Note: the PDK is modified. The flow below ran on IHP SG13G2 with a modified .lib file, in which the cells' delays, pin capacitances and power were randomly rescaled. The results are therefore not those of the original IHP SG13G2. The other PDK files (.lef, .gds, wire RC) are unchanged.

[config.mk]
export PLATFORM = ihp-sg13g2
export DESIGN_NAME = operand_fetch
export DESIGN_NICKNAME = d
export VERILOG_FILES = /design/src/rtl/operand_fetch_pkg.sv /design/src/rtl/operand_fetch_bypass.sv /design/src/rtl/operand_fetch.sv
export SDC_FILE = /design/constraint.sdc
export NUM_CORES = 1
export LEC_CHECK = 0
export BUFFER_PORTS_ARGS = -buffer_cell sg13g2_buf_2
export CAP_MARGIN = 40
export CORE_ASPECT_RATIO = 0.9
export CORE_MARGIN = 22
export CORE_UTILIZATION = 50
export CTS_BUF_LIST = sg13g2_buf_8
export DETAILED_ROUTE_END_ITERATION = 6
export LIB_FILES = /design/modified/sg13g2_stdcell_typ_1p20V_25C.lib
export PLACE_DENSITY = 0.77
export SETUP_SLACK_MARGIN = 0.05
export SLEW_MARGIN = 30
export SYNTH_ARGS = -nofsm -noshare
export SYNTH_HDL_FRONTEND = slang
export SYNTH_HIERARCHICAL = 1
export SYNTH_SLANG_ARGS = --single-unit
export TNS_END_PERCENT = 20
[constraint.sdc]
create_clock -name clk -period 1.7 [get_ports clk]
set_clock_uncertainty 0.2 [all_clocks]
set_input_delay 0.255 -clock clk [delete_from_list [all_inputs] [get_ports clk]]
set_output_delay 0.255 -clock clk [all_outputs]
set_load 0.03 [all_outputs]
[src/rtl/operand_fetch_pkg.sv]
// Shared constants and types for the operand fetch stage.
//   REG_IDX_W : register index width
//   DATA_W    : operand data width (signed)
//   OP_W      : opcode tag width
//   NUM_REGS  : number of architectural registers (all general purpose)
package operand_fetch_pkg;

    localparam int REG_IDX_W = 3;
    localparam int DATA_W    = 8;
    localparam int OP_W      = 4;
    localparam int NUM_REGS  = 8;

    typedef logic [REG_IDX_W-1:0]     reg_idx_t;
    typedef logic signed [DATA_W-1:0] data_t;
    typedef logic [OP_W-1:0]          op_t;

endpackage

[src/rtl/operand_fetch_bypass.sv]
// Per-operand write-back bypass mux.
// Ports:
//   i_src_idx  : source register index of this operand
//   i_base     : value used when the write port is not targeting i_src_idx
//   i_wb_valid : write port enable
//   i_wb_rd    : write port register index
//   i_wb_data  : write port data
//   o_data     : selected operand value
module operand_bypass
    import operand_fetch_pkg::*;
(
    input  logic     i_src_idx_valid_unused_never,
    input  reg_idx_t i_src_idx,
    input  data_t    i_base,
    input  logic     i_wb_valid,
    input  reg_idx_t i_wb_rd,
    input  data_t    i_wb_data,
    output data_t    o_data
);

    logic w_hit;

    assign w_hit  = i_wb_valid && (i_wb_rd == i_src_idx) && !i_src_idx_valid_unused_never;
    assign o_data = w_hit ? i_wb_data : i_base;

endmodule

[src/rtl/operand_fetch.sv]
// Two-stage operand fetch: S1 holds the instruction while the registered
// register file returns data, S2 is the output register toward execute.
// Ports:
//   clk, reset_n                  : clock, async active-low reset
//   in_valid/in_ready             : decode-side handshake
//   in_rs1, in_rs2, in_rd, in_op  : incoming instruction fields
//   rf_read_reg1/2                : register file read addresses
//   rf_read_data1/2               : register file data (one cycle after address)
//   wb_valid, wb_rd, wb_data      : copy of register file write port (bypass)
//   out_valid/out_ready           : execute-side handshake
//   out_a, out_b, out_rd, out_op  : fetched operands and passthrough fields
module operand_fetch
    import operand_fetch_pkg::*;
(
    input  logic     clk,
    input  logic     reset_n,
    input  logic     in_valid,
    output logic     in_ready,
    input  reg_idx_t in_rs1,
    input  reg_idx_t in_rs2,
    input  reg_idx_t in_rd,
    input  op_t      in_op,
    output reg_idx_t rf_read_reg1,
    output reg_idx_t rf_read_reg2,
    input  data_t    rf_read_data1,
    input  data_t    rf_read_data2,
    input  logic     wb_valid,
    input  reg_idx_t wb_rd,
    input  data_t    wb_data,
    output logic     out_valid,
    input  logic     out_ready,
    output data_t    out_a,
    output data_t    out_b,
    output reg_idx_t out_rd,
    output op_t      out_op
);

    logic     r_s1_valid;
    reg_idx_t r_s1_rs1, r_s1_rs2, r_s1_rd;
    op_t      r_s1_op;

    logic     r_out_valid;
    data_t    r_out_a, r_out_b;
    reg_idx_t r_out_rd, r_out_rs1, r_out_rs2;
    op_t      r_out_op;

    logic     w_advance2, w_accept, w_load2, w_hold2, w_sel_in;
    reg_idx_t w_idx_a, w_idx_b;
    data_t    w_base_a, w_base_b, w_byp_a, w_byp_b;

    assign w_advance2 = !r_out_valid || out_ready;
    assign in_ready   = !r_s1_valid || w_advance2;
    assign w_accept   = in_valid && in_ready;
    assign w_load2    = r_s1_valid && w_advance2;
    assign w_hold2    = r_out_valid && !out_ready;

    // With S1 empty the held indices are meaningless, so present the incoming
    // indices; this keeps the read port tracking decode through and after reset.
    assign w_sel_in     = in_ready && (in_valid || !r_s1_valid);
    assign rf_read_reg1 = w_sel_in ? in_rs1 : r_s1_rs1;
    assign rf_read_reg2 = w_sel_in ? in_rs2 : r_s1_rs2;

    // One mux per operand serves both the S1->S2 capture and the stalled-S2
    // refresh; the two cases are mutually exclusive.
    assign w_idx_a  = w_load2 ? r_s1_rs1      : r_out_rs1;
    assign w_idx_b  = w_load2 ? r_s1_rs2      : r_out_rs2;
    assign w_base_a = w_load2 ? rf_read_data1 : r_out_a;
    assign w_base_b = w_load2 ? rf_read_data2 : r_out_b;

    operand_bypass u_byp_a (
        .i_src_idx_valid_unused_never (1'b0),
        .i_src_idx  (w_idx_a),
        .i_base     (w_base_a),
        .i_wb_valid (wb_valid),
        .i_wb_rd    (wb_rd),
        .i_wb_data  (wb_data),
        .o_data     (w_byp_a)
    );

    operand_bypass u_byp_b (
        .i_src_idx_valid_unused_never (1'b0),
        .i_src_idx  (w_idx_b),
        .i_base     (w_base_b),
        .i_wb_valid (wb_valid),
        .i_wb_rd    (wb_rd),
        .i_wb_data  (wb_data),
        .o_data     (w_byp_b)
    );

    always_ff @(posedge clk or negedge reset_n) begin
        if (!reset_n) begin
            r_s1_valid  <= 1'b0;
            r_s1_rs1    <= '0;
            r_s1_rs2    <= '0;
            r_s1_rd     <= '0;
            r_s1_op     <= '0;
            r_out_valid <= 1'b0;
            r_out_a     <= '0;
            r_out_b     <= '0;
            r_out_rd    <= '0;
            r_out_op    <= '0;
            r_out_rs1   <= '0;
            r_out_rs2   <= '0;
        end else begin
            if (w_accept) begin
                r_s1_valid <= 1'b1;
                r_s1_rs1   <= in_rs1;
                r_s1_rs2   <= in_rs2;
                r_s1_rd    <= in_rd;
                r_s1_op    <= in_op;
            end else if (w_advance2) begin
                r_s1_valid <= 1'b0;
            end

            if (w_load2) begin
                r_out_valid <= 1'b1;
                r_out_a     <= w_byp_a;
                r_out_b     <= w_byp_b;
                r_out_rd    <= r_s1_rd;
                r_out_op    <= r_s1_op;
                r_out_rs1   <= r_s1_rs1;
                r_out_rs2   <= r_s1_rs2;
            end else if (w_hold2) begin
                r_out_a <= w_byp_a;
                r_out_b <= w_byp_b;
            end else if (w_advance2) begin
                r_out_valid <= 1'b0;
            end
        end
    end

    assign out_valid = r_out_valid;
    assign out_a     = r_out_a;
    assign out_b     = r_out_b;
    assign out_rd    = r_out_rd;
    assign out_op    = r_out_op;

endmodule

[ihp-sg13g2_excerpts/config.mk]
# Excerpt of ihp-sg13g2/config.mk
# The design's config.mk overrides what is set with ?=.
export DONT_USE_CELLS += \
sg13g2_lgcp_1 \
sg13g2_sighold \
sg13g2_slgcp_1 \
sg13g2_dfrbp_2
export MIN_ROUTING_LAYER    ?= Metal2
export MAX_ROUTING_LAYER    ?= Metal5
[ihp-sg13g2_excerpts/tech.lef]
# Excerpt of ihp-sg13g2/lef/sg13g2_tech.lef
LAYER Metal2
  TYPE ROUTING ;
  DIRECTION VERTICAL ;
  PITCH 0.48 ;
  WIDTH 0.20 ;
END Metal2
LAYER Metal3
  TYPE ROUTING ;
  DIRECTION HORIZONTAL ;
  PITCH 0.42 ;
  WIDTH 0.20 ;
END Metal3
LAYER Metal4
  TYPE ROUTING ;
  DIRECTION VERTICAL ;
  PITCH 0.48 ;
  WIDTH 0.20 ;
END Metal4
LAYER Metal5
  TYPE ROUTING ;
  DIRECTION HORIZONTAL ;
  PITCH 0.42 ;
  WIDTH 0.20 ;
END Metal5
# Excerpt of ihp-sg13g2/lef/sg13g2_stdcell.lef
SITE CoreSite
  CLASS CORE ;
  SIZE 0.48 BY 3.78 ;
END CoreSite
[ihp-sg13g2_excerpts/setRC.tcl]
# Excerpt of ihp-sg13g2/setRC.tcl
# kohm/um and pF/um, for estimates until the routed wires are extracted.
set_layer_rc -layer Metal2 -resistance 2.53519E-03 -capacitance 1.69121E-04
set_layer_rc -layer Metal3 -resistance 1.54329E-03 -capacitance 1.82832E-04
set_layer_rc -layer Metal4 -resistance 6.31424E-04 -capacitance 1.66454E-04
set_layer_rc -layer Metal5 -resistance 6.84051E-04 -capacitance 8.57431E-05
set_wire_rc -signal -resistance 2.07259E-03 -capacitance 1.73072E-04
set_wire_rc -clock -resistance 2.48603E-03 -capacitance 1.44812E-04
[ihp-sg13g2_excerpts/modified/cells.lib]
/* modified .lib: these are not the original PDK's values */
/* Excerpt of the modified library that the flow read. Cells: for some kinds of gate, the type with
   the most total area after synthesis (run 1). Some cells of the worst setup path after synthesis
   (run 1) are included. Some of that path's arcs have their delay table, with only the index points
   near the path's slews and loads. Of an arc's conditions, only those that set its delay on the
   path are kept. The other tables are samples, cut to their first index points. Other cells,
   attributes and tables are omitted. */
/* /design/modified/sg13g2_stdcell_typ_1p20V_25C.lib (modified) */
library (sg13g2_stdcell_typ_1p20V_25C) {
  delay_model : table_lookup;
  capacitive_load_unit (1,pf);
  leakage_power_unit : "1pW";
  time_unit : "1ns";
  voltage_unit : "1V";
  input_threshold_pct_fall : 50;
  input_threshold_pct_rise : 50;
  nom_voltage : 1.2;
  output_threshold_pct_fall : 50;
  output_threshold_pct_rise : 50;
  slew_lower_threshold_pct_fall : 20;
  slew_lower_threshold_pct_rise : 20;
  slew_upper_threshold_pct_fall : 80;
  slew_upper_threshold_pct_rise : 80;
  power_lut_template (POWER_7x7ds1) {
    variable_1 : input_transition_time;
    variable_2 : total_output_net_capacitance;
  }
  lu_table_template (TIMING_DELAY_7x7ds1) {
    variable_1 : input_net_transition;
    variable_2 : total_output_net_capacitance;
  }
  power_lut_template (passive_POWER_7x1ds1) {
    variable_1 : input_transition_time;
  }
  cell (sg13g2_buf_8) {
    area : 23.5872;
    cell_leakage_power : 505.664;
    pin (X) {
      direction : "output";
      function : "A";
      max_capacitance : 2.4;
      timing () {
        related_pin : "A";
        timing_sense : positive_unate;
        timing_type : combinational;
        cell_rise (TIMING_DELAY_7x7ds1) {
          index_1 ("0.0186, 0.0966, 0.174, 0.3294");
          index_2 ("0.001, 0.1872");
          values ( \
            "0.0502834, 0.11584", \
            "0.0843107, 0.150926", \
            "0.106448, 0.17483", \
            "0.13846, 0.210858" \
          );
        }
      }
      internal_power () {
        related_pin : "A";
        rise_power (POWER_7x7ds1) {
          index_1 ("0.0186, 0.0966, 0.174");
          index_2 ("0.001, 0.1872, 0.312");
          values ( \
            "0.0284176, 0.0316677, 0.0318321", \
            "0.0278578, 0.0301068, 0.0308844", \
            "0.0282076, 0.0296361, 0.0298136" \
          );
        }
      }
    }
    pin (A) {
      direction : "input";
      capacitance : 0.00745223;
    }
  }
  cell (sg13g2_dfrbpq_1) {
    area : 48.9888;
    cell_leakage_power : 709.617;
    pin (Q) {
      direction : "output";
      function : "IQ";
      max_capacitance : 0.3;
      timing () {
        related_pin : "CLK";
        timing_sense : non_unate;
        timing_type : rising_edge;
        cell_rise (TIMING_DELAY_7x7ds1) {
          index_1 ("0.0186, 0.0966");
          index_2 ("0.0234, 0.039");
          values ( \
            "0.155089, 0.18541", \
            "0.181791, 0.212194" \
          );
        }
      }
    }
    pin (CLK) {
      direction : "input";
      capacitance : 0.00243732;
      internal_power () {
        rise_power (passive_POWER_7x1ds1) {
          index_1 ("0.0186, 0.0966, 0.174");
          values ( \
            "0.00729089, 0.00703593, 0.00705335" \
          );
        }
      }
    }
    pin (D) {
      direction : "input";
      capacitance : 0.00124927;
    }
    pin (RESET_B) {
      direction : "input";
      capacitance : 0.00447626;
    }
    ff (IQ,IQN) {
      clear : "RESET_B'";
      clocked_on : "CLK";
      next_state : "D";
    }
  }
  cell (sg13g2_inv_1) {
    area : 5.4432;
    cell_leakage_power : 70.5636;
    pin (Y) {
      direction : "output";
      function : "!(A)";
      max_capacitance : 0.3;
      timing () {
        related_pin : "A";
        timing_sense : negative_unate;
        timing_type : combinational;
        cell_rise (TIMING_DELAY_7x7ds1) {
          index_1 ("0.0186, 0.0966, 0.174");
          index_2 ("0.001, 0.0234, 0.039");
          values ( \
            "0.0228268, 0.0942356, 0.142232", \
            "0.0442151, 0.141391, 0.1913", \
            "0.0548998, 0.178743, 0.234473" \
          );
        }
      }
    }
    pin (A) {
      direction : "input";
      capacitance : 0.00375636;
    }
  }
  cell (sg13g2_mux2_1) {
    area : 18.144;
    cell_leakage_power : 211.852;
    pin (X) {
      direction : "output";
      function : "(!S*A0)+(S*A1)";
      max_capacitance : 0.3;
      timing () {
        related_pin : "S";
        timing_sense : negative_unate;
        timing_type : combinational;
        when : "(A0 * !A1)";
        cell_fall (TIMING_DELAY_7x7ds1) {
          index_1 ("0.0186, 0.0966");
          index_2 ("0.001, 0.0234");
          values ( \
            "0.142765, 0.210825", \
            "0.177152, 0.245137" \
          );
        }
      }
      internal_power () {
        related_pin : "S";
        rise_power (POWER_7x7ds1) {
          index_1 ("0.0186, 0.0966, 0.174");
          index_2 ("0.001, 0.0234, 0.039");
          values ( \
            "0.00517376, 0.0053907, 0.00540638", \
            "0.0051217, 0.00532764, 0.00536092", \
            "0.00510391, 0.0052695, 0.00530461" \
          );
        }
      }
    }
    pin (A0) {
      direction : "input";
      capacitance : 0.00308641;
    }
    pin (A1) {
      direction : "input";
      capacitance : 0.00320192;
    }
    pin (S) {
      direction : "input";
      capacitance : 0.00560584;
    }
  }
  cell (sg13g2_nand2b_2) {
    area : 14.5152;
    cell_leakage_power : 197.534;
    pin (Y) {
      direction : "output";
      function : "!(!A_N*B)";
      max_capacitance : 0.6;
      timing () {
        related_pin : "A_N";
        timing_sense : positive_unate;
        timing_type : combinational;
        cell_rise (TIMING_DELAY_7x7ds1) {
          index_1 ("0.0186, 0.0966");
          index_2 ("0.001, 0.0468");
          values ( \
            "0.0679004, 0.13623", \
            "0.107314, 0.176272" \
          );
        }
      }
    }
    pin (A_N) {
      direction : "input";
      capacitance : 0.00230966;
    }
    pin (B) {
      direction : "input";
      capacitance : 0.00589644;
    }
  }
  cell (sg13g2_nor4_2) {
    area : 21.7728;
    cell_leakage_power : 159.628;
    pin (Y) {
      direction : "output";
      function : "!(A+B+C+D)";
      max_capacitance : 0.6;
      timing () {
        related_pin : "B";
        timing_sense : negative_unate;
        timing_type : combinational;
        cell_rise (TIMING_DELAY_7x7ds1) {
          index_1 ("0.0186, 0.0966, 0.174");
          index_2 ("0.001, 0.0468, 0.078");
          values ( \
            "0.130874, 0.468887, 0.695839", \
            "0.16208, 0.501727, 0.729133", \
            "0.182389, 0.527845, 0.755732" \
          );
        }
      }
    }
    pin (A) {
      direction : "input";
      capacitance : 0.0051254;
    }
    pin (B) {
      direction : "input";
      capacitance : 0.00508827;
    }
    pin (C) {
      direction : "input";
      capacitance : 0.00504813;
    }
    pin (D) {
      direction : "input";
      capacitance : 0.00492523;
    }
  }
  cell (sg13g2_o21ai_1) {
    area : 9.072;
    cell_leakage_power : 120.308;
    pin (Y) {
      direction : "output";
      function : "!((A1+A2)*B1)";
      max_capacitance : 0.3;
      timing () {
        related_pin : "A1";
        timing_sense : negative_unate;
        timing_type : combinational;
        cell_rise (TIMING_DELAY_7x7ds1) {
          index_1 ("0.0186, 0.0966");
          index_2 ("0.001, 0.0234");
          values ( \
            "0.0474575, 0.158775", \
            "0.0676973, 0.181783" \
          );
        }
      }
    }
    pin (A1) {
      direction : "input";
      capacitance : 0.00421444;
    }
    pin (A2) {
      direction : "input";
      capacitance : 0.00417575;
    }
    pin (B1) {
      direction : "input";
      capacitance : 0.00401204;
    }
  }
  cell (sg13g2_tielo) {
    area : 7.2576;
    cell_leakage_power : 53.7986;
    pin (L_LO) {
      direction : "output";
      function : "0";
    }
  }
  cell (sg13g2_xor2_1) {
    area : 14.5152;
    cell_leakage_power : 181.121;
    pin (X) {
      direction : "output";
      function : "(A^B)";
      max_capacitance : 0.3;
      timing () {
        related_pin : "B";
        timing_sense : positive_unate;
        timing_type : combinational;
        when : "!A";
        cell_fall (TIMING_DELAY_7x7ds1) {
          index_1 ("0.0186, 0.0966, 0.174");
          index_2 ("0.001, 0.0234");
          values ( \
            "0.0534366, 0.0936382", \
            "0.0740375, 0.115192", \
            "0.0880658, 0.130256" \
          );
        }
      }
    }
    pin (A) {
      direction : "input";
      capacitance : 0.00781357;
    }
    pin (B) {
      direction : "input";
      capacitance : 0.00698443;
    }
  }
}
# results with the modified .lib
Word level (Yosys, flattened, before mapping)
Cells that the tools add are included.
W data, S select, Z words.

storage, ports and cells
  register bits = 44
  input bits = 45
  word-level logic and storage cells = 47

cells by class
  equal/unequal tests = 3
  multiplexer cells = 16
  reduce and logical (&&, ||, !) cells = 16

operator list
  cell                  count
  $mux W8               8
  $mux W3               4
  $eq A3 B3 Y1          2
  $logic_and A1 B1 Y1   6
  $reduce_bool A2 Y1    3
  $mux W1               4
  $logic_not A1 Y1      3
  $logic_or A1 B1 Y1    3
  $ne A2 B2 Y1 const B  1
  $reduce_and A2 Y1     1

Depth between registers and ports, before layout
Gate-level depths: netlist (run 1).

  depth after elaboration = 9
  gate-level depth with buffers = 9
  gate-level depth less buffers = 7

Hierarchy
Netlist (run 1), hierarchy kept.

modules (own cells, without submodules)
  module          area each (um^2)  sequential area each (um^2)  cells an instance  times used
  operand_fetch   3587.1            2155.5                       125                1
  operand_bypass  248.6             0.0                          14                 2

Worst setup path after synthesis (run 1)
OpenSTA, ideal clock, no wires.

  kind = register to register
  start point = reg r_out_valid, in the netlist out_valid
  end point = reg r_out_a[0], in the netlist out_a[0]
  path slack = 36 ps
  clock period less this slack = 1664 ps
  cell stages (with the launch flop) = 10
  buffers on the path = 2
  data required time = 1414 ps
  library setup time = 86 ps
  arrival time = 1379 ps
  cell sequence = dfrbpq_1 nor2b_2 nand2b_2 buf_8 mux2_2 xor2_1 nor4_2 buf_8 mux2_1 mux2_1

on the way
  cells in the longest elaborated chain, start to end = 9
  elaborated cells on any way between the ends = 12

ends and longest elaborated chain
  item                     line                        RTL
  from (decl)              operand_fetch.sv:42         logic r_out_valid;
  from (signal assigned)   operand_fetch.sv:97         r_out_valid <= 1'b0;
  from (signal assigned)   operand_fetch.sv:116        r_out_valid <= 1'b1;
  from (signal assigned)   operand_fetch.sv:127        r_out_valid <= 1'b0;
  $logic_not A1 Y1 (*)     operand_fetch.sv:51         assign w_advance2 = !r_out_valid || out_ready;
  $logic_or A1 B1 Y1 (*)   operand_fetch.sv:51
  $logic_and A1 B1 Y1 (*)  operand_fetch.sv:54         assign w_load2 = r_s1_valid && w_advance2;
  $mux W3 (*)              n/a
  named net w_idx_a[2]     operand_fetch.sv:48         reg_idx_t w_idx_a, w_idx_b;
  $eq A3 B3 Y1 (*)         operand_fetch_bypass.sv:23  assign w_hit = i_wb_valid && (i_wb_rd == i_src_idx) && !i_src_idx_valid_unused_never;
  $logic_and A1 B1 Y1 (*)  operand_fetch_bypass.sv:23
  $mux W8 (*)              operand_fetch_bypass.sv:24  assign o_data = w_hit ? i_wb_data : i_base;
  named net w_byp_a[0]     operand_fetch.sv:49         data_t w_base_a, w_base_b, w_byp_a, w_byp_b;
  $mux W8                  operand_fetch.sv:123        end else if (w_hold2) begin
  $mux W8 (*)              operand_fetch.sv:115        if (w_load2) begin
  to (signal assigned)     operand_fetch.sv:117        r_out_a <= w_byp_a;
  to (signal assigned)     operand_fetch.sv:124        r_out_a <= w_byp_a;
  to (decl)                operand_fetch.sv:43         data_t r_out_a, r_out_b;

The timed path passes the listed nets; every way through them passes the cells marked *. The select of a mux whose other input is x is not followed.
A chain may end at the register's enable or synchronous reset.

Final worst setup path (run 1)
Ends and elaborated chain as after synthesis.

The excerpt's cells in the synthesized netlist (run 1)
instances and area
  cell             count  area (um^2)
  dfrbpq_1         44     2155.5
  mux2_1           71     1288.2
  buf_8            6      141.5
  xor2_1           6      87.1
  nand2b_2         3      43.5
  nor4_2           2      43.5
  inv_1            2      10.9
  o21ai_1          1      9.1
  tielo            1      7.3
  other types (9)  17     297.6
  all cells        153    4084.2

Slew, load and delay along the worst setup path after synthesis (run 1)
OpenSTA, ideal clock, no wires.

start of the path
  kind = register to register
  clock arrival at the launching flip-flop = 0.0000 ns

arc by arc
  cell      arc       edges         slew at the input (ns)  fanout  load (pF)  arc delay (ns)  arrival at the output (ns)
  dfrbpq_1  CLK -> Q  rise -> rise  0.0000                  3       0.0357     0.1725          0.1725
  nor2b_2   B_N -> Y  rise -> rise  0.1065                  3       0.0094     0.1780          0.3506
  nand2b_2  A_N -> Y  rise -> rise  0.0720                  2       0.0152     0.1162          0.4667
  buf_8     A -> X    rise -> rise  0.0497                  10      0.0659     0.0869          0.5536
  mux2_2    S -> X    rise -> fall  0.0422                  2       0.0081     0.1878          0.7414
  xor2_1    B -> X    fall -> fall  0.0456                  1       0.0051     0.0680          0.8094
  nor4_2    B -> Y    fall -> rise  0.0362                  1       0.0076     0.1865          0.9958
  buf_8     A -> X    rise -> rise  0.1548                  8       0.0453     0.1171          1.1130
  mux2_1    S -> X    rise -> fall  0.0373                  1       0.0030     0.1572          1.2702
  mux2_1    A0 -> X   fall -> fall  0.0366                  1       0.0013     0.1085          1.3787

end of the path
  arrival time = 1.3787 ns
  data required time = 1.4144 ns
  path slack = 0.0357 ns

# results with the modified .lib
==> impl_metrics.tcl, run 1 <==
set metrics [dict create \
    outcome "finished, final reports clean" \
    die-area_mm2 0.0181 \
    antenna_found_initial 0 \
    r2r_end "out_a[0]" \
    ios 76 \
    hold_viol 0 \
    drive_gt1_share_pct 41.2 \
    clock-sinks 44 \
    vias_per_cell 5.44 \
    worst_pin_slew_ns 0.317 \
    clock_latency_ns 0.14 \
    power_density_mw_per_mm2 493 \
    reg2reg_depth 8 \
    holdPathStages 1 \
    path_class "reg -> reg" \
    postRouteWirelength_mm 7.57 \
    initial_utilization_pct 51.7 \
    clk_transition_reported_paths_ns 0.02 \
    first_pass_iters 4 \
    syn_area_mm2 0.00408 \
    ys_warn_count 5 \
    drt-initial-drc-count 33 \
    nets 305 \
    cts_root_buffer "buf_8" \
    fmax_mhz 617 \
    diodes 0 \
    vias 1425 \
    cts_buffers 9 \
    synth-seq-area-share_pct 52.8 \
    grt_pass1_vias 1620 \
    place_congestion 0.534 \
    synth_ff_type "dfrbpq_1" \
    ir_worst_vdd_v 0.00399 \
    port_buffers 75 \
    overflow 0 \
    max-cap-violations 0 \
    utilization_pct 63.7 \
    fin_ws_ns 0.0802 \
    tap_cells 0 \
    synth_seq_cells 44 \
    crit_required_ns 1.56 \
    p_leak_nw 208 \
    relSlewSlack_pct 87.3 \
    grt_first_pass_wirelength_mm 11.6 \
    yosys-top-cells-area "dfrbpq_1 (53%), mux2_1 (32%), mux2_2 (4.4%)" \
    worstPathArrival_ns 1.48 \
    cp_max_fo 8 \
    synthesis.instances 153 \
    track_usage_pct 5.98 \
    synth_area_leader_cell "dfrbpq_1" \
    areaGrowthSynthToFinish_pct 23.2 \
    chipHeight_um 130 \
    grt_max_degree 9 \
    drc_errors 0 \
    yosysUniqueCellTypes 18 \
    crit_path_end_kind "flip-flop" \
    post-dp-hpwl_mm 6.10 \
    wl_per_cell_um 28.9 \
    cts_max_level 3 \
    rows 22 \
    drv_fanout 0 \
    period_needed_ns 1.62 \
    max-clock-path-buffers 2 \
    slew_violations 0 \
    hold_path_end "r_s1_op[2]" \
    timing.rr.start "out_valid" \
    dieWidth_um 139 \
    setup_violations 0 \
    dp_slack_ns -0.0882 \
    coreArea_mm2 0.00790 \
    rsz0062_at_grt "true" \
    r2r_setup_slack_ns 0.08 \
    avgSynthCellArea_um2 26.7 \
    layout_common_cells "buf_2 (80), mux2_1 (71), dfrbpq_1 (43)" \
    layout_commonest_cell "buf_2" \
    synth_top_area_share_pct 52.8 \
    hold_class "reg -> reg" \
    cts_tree "built" \
    start_kind "flip-flop" \
    hp-start "r_s1_op[2]" \
    drt.antenna.violating_nets 0 \
    fin_crit_sh_pct 95.3 \
]
==> logic make-up (layout without fill, tap and decap cells) <==
family | after synthesis | after routing | synth area share [%]
mux | 80 | 80 | 35.9
flops | 44 | 44 | 52.8
other cells | 1 | 2 | 0.178
buf+inv | 11 | 119 | 5.38
xor+xnor | 6 | 6 | 2.13
simple gates | 10 | 10 | 3.38
compound gates | 1 | 1 | 0.222
==> stage by stage <==
step / area (um2) / total power [mW] / instances / setup TNS (ns) / hold slack [ns]
2_1_floorplan: 4090 / 1.71 / 154 / 0 / 0.0376
3_3_place_gp: 4720 / 1.95 / 241 / -0.625 / 0.0459
5_1_grt: 5030 / 2.61 / 262 / 0 / 0.0653
3_5_place_dp: 4720 / 1.96 / 241 / -1.06 / 0.0494
6_report: 5030 / 2.48 / 262 / 0 / 0.0533
4_1_cts: 5000 / 2.52 / 258 / 0 / 0.0559
==> layer usage <==
| layer | vias up | GRT usage [%] | wire length, um |
|---|---|---|---|
| Metal5 | - | 0 | 0 |
| Metal2 | 628 | 16.6 | 4620 |
| Metal3 | 2 | 8.33 | 2940 |
| Metal4 | 0 | 0 | 5 |
| Metal1 | 795 | - | - |
==> Yosys cell counts, types with 2 or more instances <==
cell type  number
inv_1           2
dfrbpq_1       44
xor2_1          6
mux2_2          9
nor4_2          2
nand2b_2        3
buf_8           6
mux2_1         71
==> sequential cells by signal (all words and copies together) (netlist names) <==
name and count:
r_out_rs2 3, out_rd 3, r_s1_valid 1, r_out_rs1 3, r_s1_rs1 3, out_op 4, out_valid 1, r_s1_op 4
out_a 8, r_s1_rd 3, r_s1_rs2 3, out_b 8
==> report_power, final <==
group	internal, mW	switching (mW)
sequential	1.14	0.112
combinational	0.289	0.400
clock	0.305	0.236
==> worst max-delay path: stages, from the launching register on <==
cell and delay, ns:
dfrbpq_2 0.13, nor2b_2 0.13, nand2b_2 0.15, mux2_2 0.22
xor2_1 0.07, nor4_2 0.19, buf_4 0.15, mux2_1 0.18
mux2_1 0.11
==> area by class of cell <==
class	instances	area [um2]
multi-input cells	97	1700
clock buffers	9	212
inverters	2	10.9
repair buffers	104	914
fillers	377	2870
clock inverters	4	21.8
flip-flops and latches	44	2160
tie cells	2	14.5
==> worst max-delay path by stage <==
stage          cells after the start      start  slack [ns]       end
3_5_place_dp                       9  out_ready       -0.09  out_a[0]
2_1_floorplan                      9  out_ready        0.07  out_a[0]
6_report                           8  out_valid        0.08  out_a[0]
4_1_cts                            8  out_valid        0.06  out_a[0]
5_1_grt                            9  out_valid       0.004  out_a[4]
3_3_place_gp                       9  out_ready       -0.08  out_a[0]
==> repair_timing <==
action / in CTS / in global routing
endpoints found under the hold margin: 0 / 0
pin swaps: 0 / 1
endpoints found under the setup margin: 14 / 16
setup buffers: 4 / 4
gates resized for setup: 1 / 3
hold buffers: 0 / 0
Power figures use the tool's default switching activity.
==> inputs of run 2 (changes only) <==
--- a/config.mk
+++ b/config.mk
@@ -13,7 +13,7 @@
 export CTS_BUF_LIST = sg13g2_buf_8
 export DETAILED_ROUTE_END_ITERATION = 6
 export LIB_FILES = /design/modified/sg13g2_stdcell_typ_1p20V_25C.lib
-export PLACE_DENSITY = 0.77
+export PLACE_DENSITY_LB_ADDON = 0.12
 export SETUP_SLACK_MARGIN = 0.05
 export SLEW_MARGIN = 30
 export SYNTH_ARGS = -nofsm -noshare
# results with the modified .lib
==> run 2 against run 1 <==
  * Largest cell class unchanged
  * Register-to-register slack gained 0.03 ns
  * Combinational power grew 2%
  * Via count grew 2.4%
  * Sequential cell count is the same
  * Maximum frequency grew 1.6%
==> impl_metrics.tcl, run 2 (synthesis results as in run 1) <==
set metrics [dict create \
    areaGrowthSynthToFinish_pct 22.0 \
    hold_viol 0 \
    max-cap-violations 0 \
    fmax_mhz 627 \
    first_pass_iters 4 \
    worst_pin_slew_ns 0.219 \
    crit_path_end_kind "flip-flop" \
    relSlewSlack_pct 91.3 \
    max-clock-path-buffers 2 \
    cp_max_fo 8 \
    layout_common_cells "buf_2 (76), mux2_1 (71), dfrbpq_1 (43)" \
    vias 1459 \
    setup_violations 0 \
    drt-initial-drc-count 75 \
    fin_crit_sh_pct 93.8 \
    path_class "reg -> reg" \
    p_sw_share_pct 30.7 \
    place_congestion 0.535 \
    grt_first_pass_wirelength_mm 12.0 \
    power_density_mw_per_mm2 501 \
    wl_per_cell_um 30.7 \
    tap_cells 0 \
    grt_pass1_vias 1652 \
    die-area_mm2 0.0181 \
    report.power.total_mw 2.50 \
    fill_cells 382 \
    period_needed_ns 1.59 \
    cts_hold_buf 0 \
    vias_per_cell 5.72 \
    layout_commonest_cell "buf_2" \
    diodes 0 \
    drv_fanout 0 \
    pwr-share-comb_pct 28.0 \
    hold_class "in -> async" \
    post-dp-hpwl_mm 6.35 \
    grt_use_metal2_pct 15.8 \
    timing.rr.start "out_valid" \
    fin_setup_tns_ns 0 \
    r2r_setup_slack_ns 0.11 \
    postRouteWirelength_mm 7.84 \
    cts_max_level 3 \
    seqPwrFrac_pct 49.9 \
    rsz0062_at_grt "true" \
    stdcell_count 255 \
    p_leak_nw 209 \
    grt_use_metal4_pct 0 \
    cts_tree "built" \
    cts_root_buffer "buf_8" \
    clock_latency_ns 0.15 \
    reg2reg_depth 8 \
    grt_max_degree 9 \
    track_usage_pct 6.18 \
    clockPowerShare_pct 22.0 \
    drt.antenna.violating_nets 0 \
    antenna_found_initial 0 \
    chipHeight_um 130 \
    drive_gt1_share_pct 40.8 \
    register_area_mm2 0.00216 \
    ir_worst_vdd_v 0.00335 \
    r2r_end "out_b[3]" \
    initial_utilization_pct 51.7 \
    slew_violations 0 \
    drc_errors 0 \
    dieWidth_um 139 \
    nets 298 \
    power_switching_mw 0.768 \
    worstPathArrival_ns 1.46 \
    utilization_pct 63.1 \
    cts_buffers 9 \
    coreArea_mm2 0.00790 \
    top_usage_layer "Metal2" \
    outcome "finished, final reports clean" \
    internal_power_mw 1.73 \
    start_kind "flip-flop" \
    metal3_usage_pct 9.65 \
    clk_transition_reported_paths_ns 0.02 \
    clock-sinks 44 \
    rows 22 \
    crit_required_ns 1.56 \
    multi_input_area_mm2 0.00170 \
    whs_ns 0.0513 \
    overflow 0 \
    dp_cells 240 \
    port_buffers 75 \
    ios 76 \
]
[run 2: worst max path at each step]
stage	start	to	slack [ns]	cells after the start
after detailed placement	out_ready	out_b[3]	-0.06	9
after global placement	out_ready	out_b[0]	-0.04	9
final	out_valid	out_b[3]	0.11	8
after CTS	out_valid	out_b[3]	0.05	8
after global routing	out_valid	out_b[3]	0.04	8
after floorplan	out_ready	out_a[0]	0.07	9
[run 2: layout make-up]
type / count / share of cell area, %
inverters: 2 / 0.218
clock buffers: 9 / 4.26
multi-input cells: 97 / 34.1
clock inverters: 4 / 0.437
repair buffers: 97 / 17.4
tie cells: 2 / 0.291
flip-flops and latches: 44 / 43.3
[run 2: worst max-delay path: stages, from the launching register on]
cell and delay [ns]:
dfrbpq_2 0.12, nor2b_2 0.12, nand2b_2 0.15, mux2_1 0.21, xor2_1 0.08, nor4_2 0.16
buf_4 0.16, mux2_1 0.19, mux2_1 0.12
[run 2: per-layer routing]
metal	wire (um)	part of all wire [%]
Metal5	0	0
Metal4	63	0.80
Metal3	3440	44
Metal2	4340	55
[run 2: timing repair]
| action | in CTS | in global routing |
|---|---|---|
| endpoints found under the setup margin | 0 | 16 |
| gates resized for setup | 0 | 4 |
| setup buffers | 0 | 2 |
| hold endpoints to repair | 0 | 0 |
[run 2: power by group through the flow]
stage          clock network, mW  registers [mW]  logic [mW]
3_3_place_gp                   0            1.24       0.685
6_report                   0.550            1.25       0.700
2_1_floorplan                  0            1.39       0.316
5_1_grt                    0.603            1.27       0.753
4_1_cts                    0.563            1.25       0.707
3_5_place_dp                   0            1.26       0.703
[run 2: per-stage QoR]
| step | setup WS, ns | cell area (um2) |
|---|---|---|
| 2_1_floorplan | 0.0699 | 4090 |
| 3_3_place_gp | -0.0377 | 4710 |
| 3_5_place_dp | -0.0636 | 4710 |
| 4_1_cts | 0.0502 | 4950 |
| 5_1_grt | 0.0388 | 4980 |
| 6_report | 0.106 | 4980 |
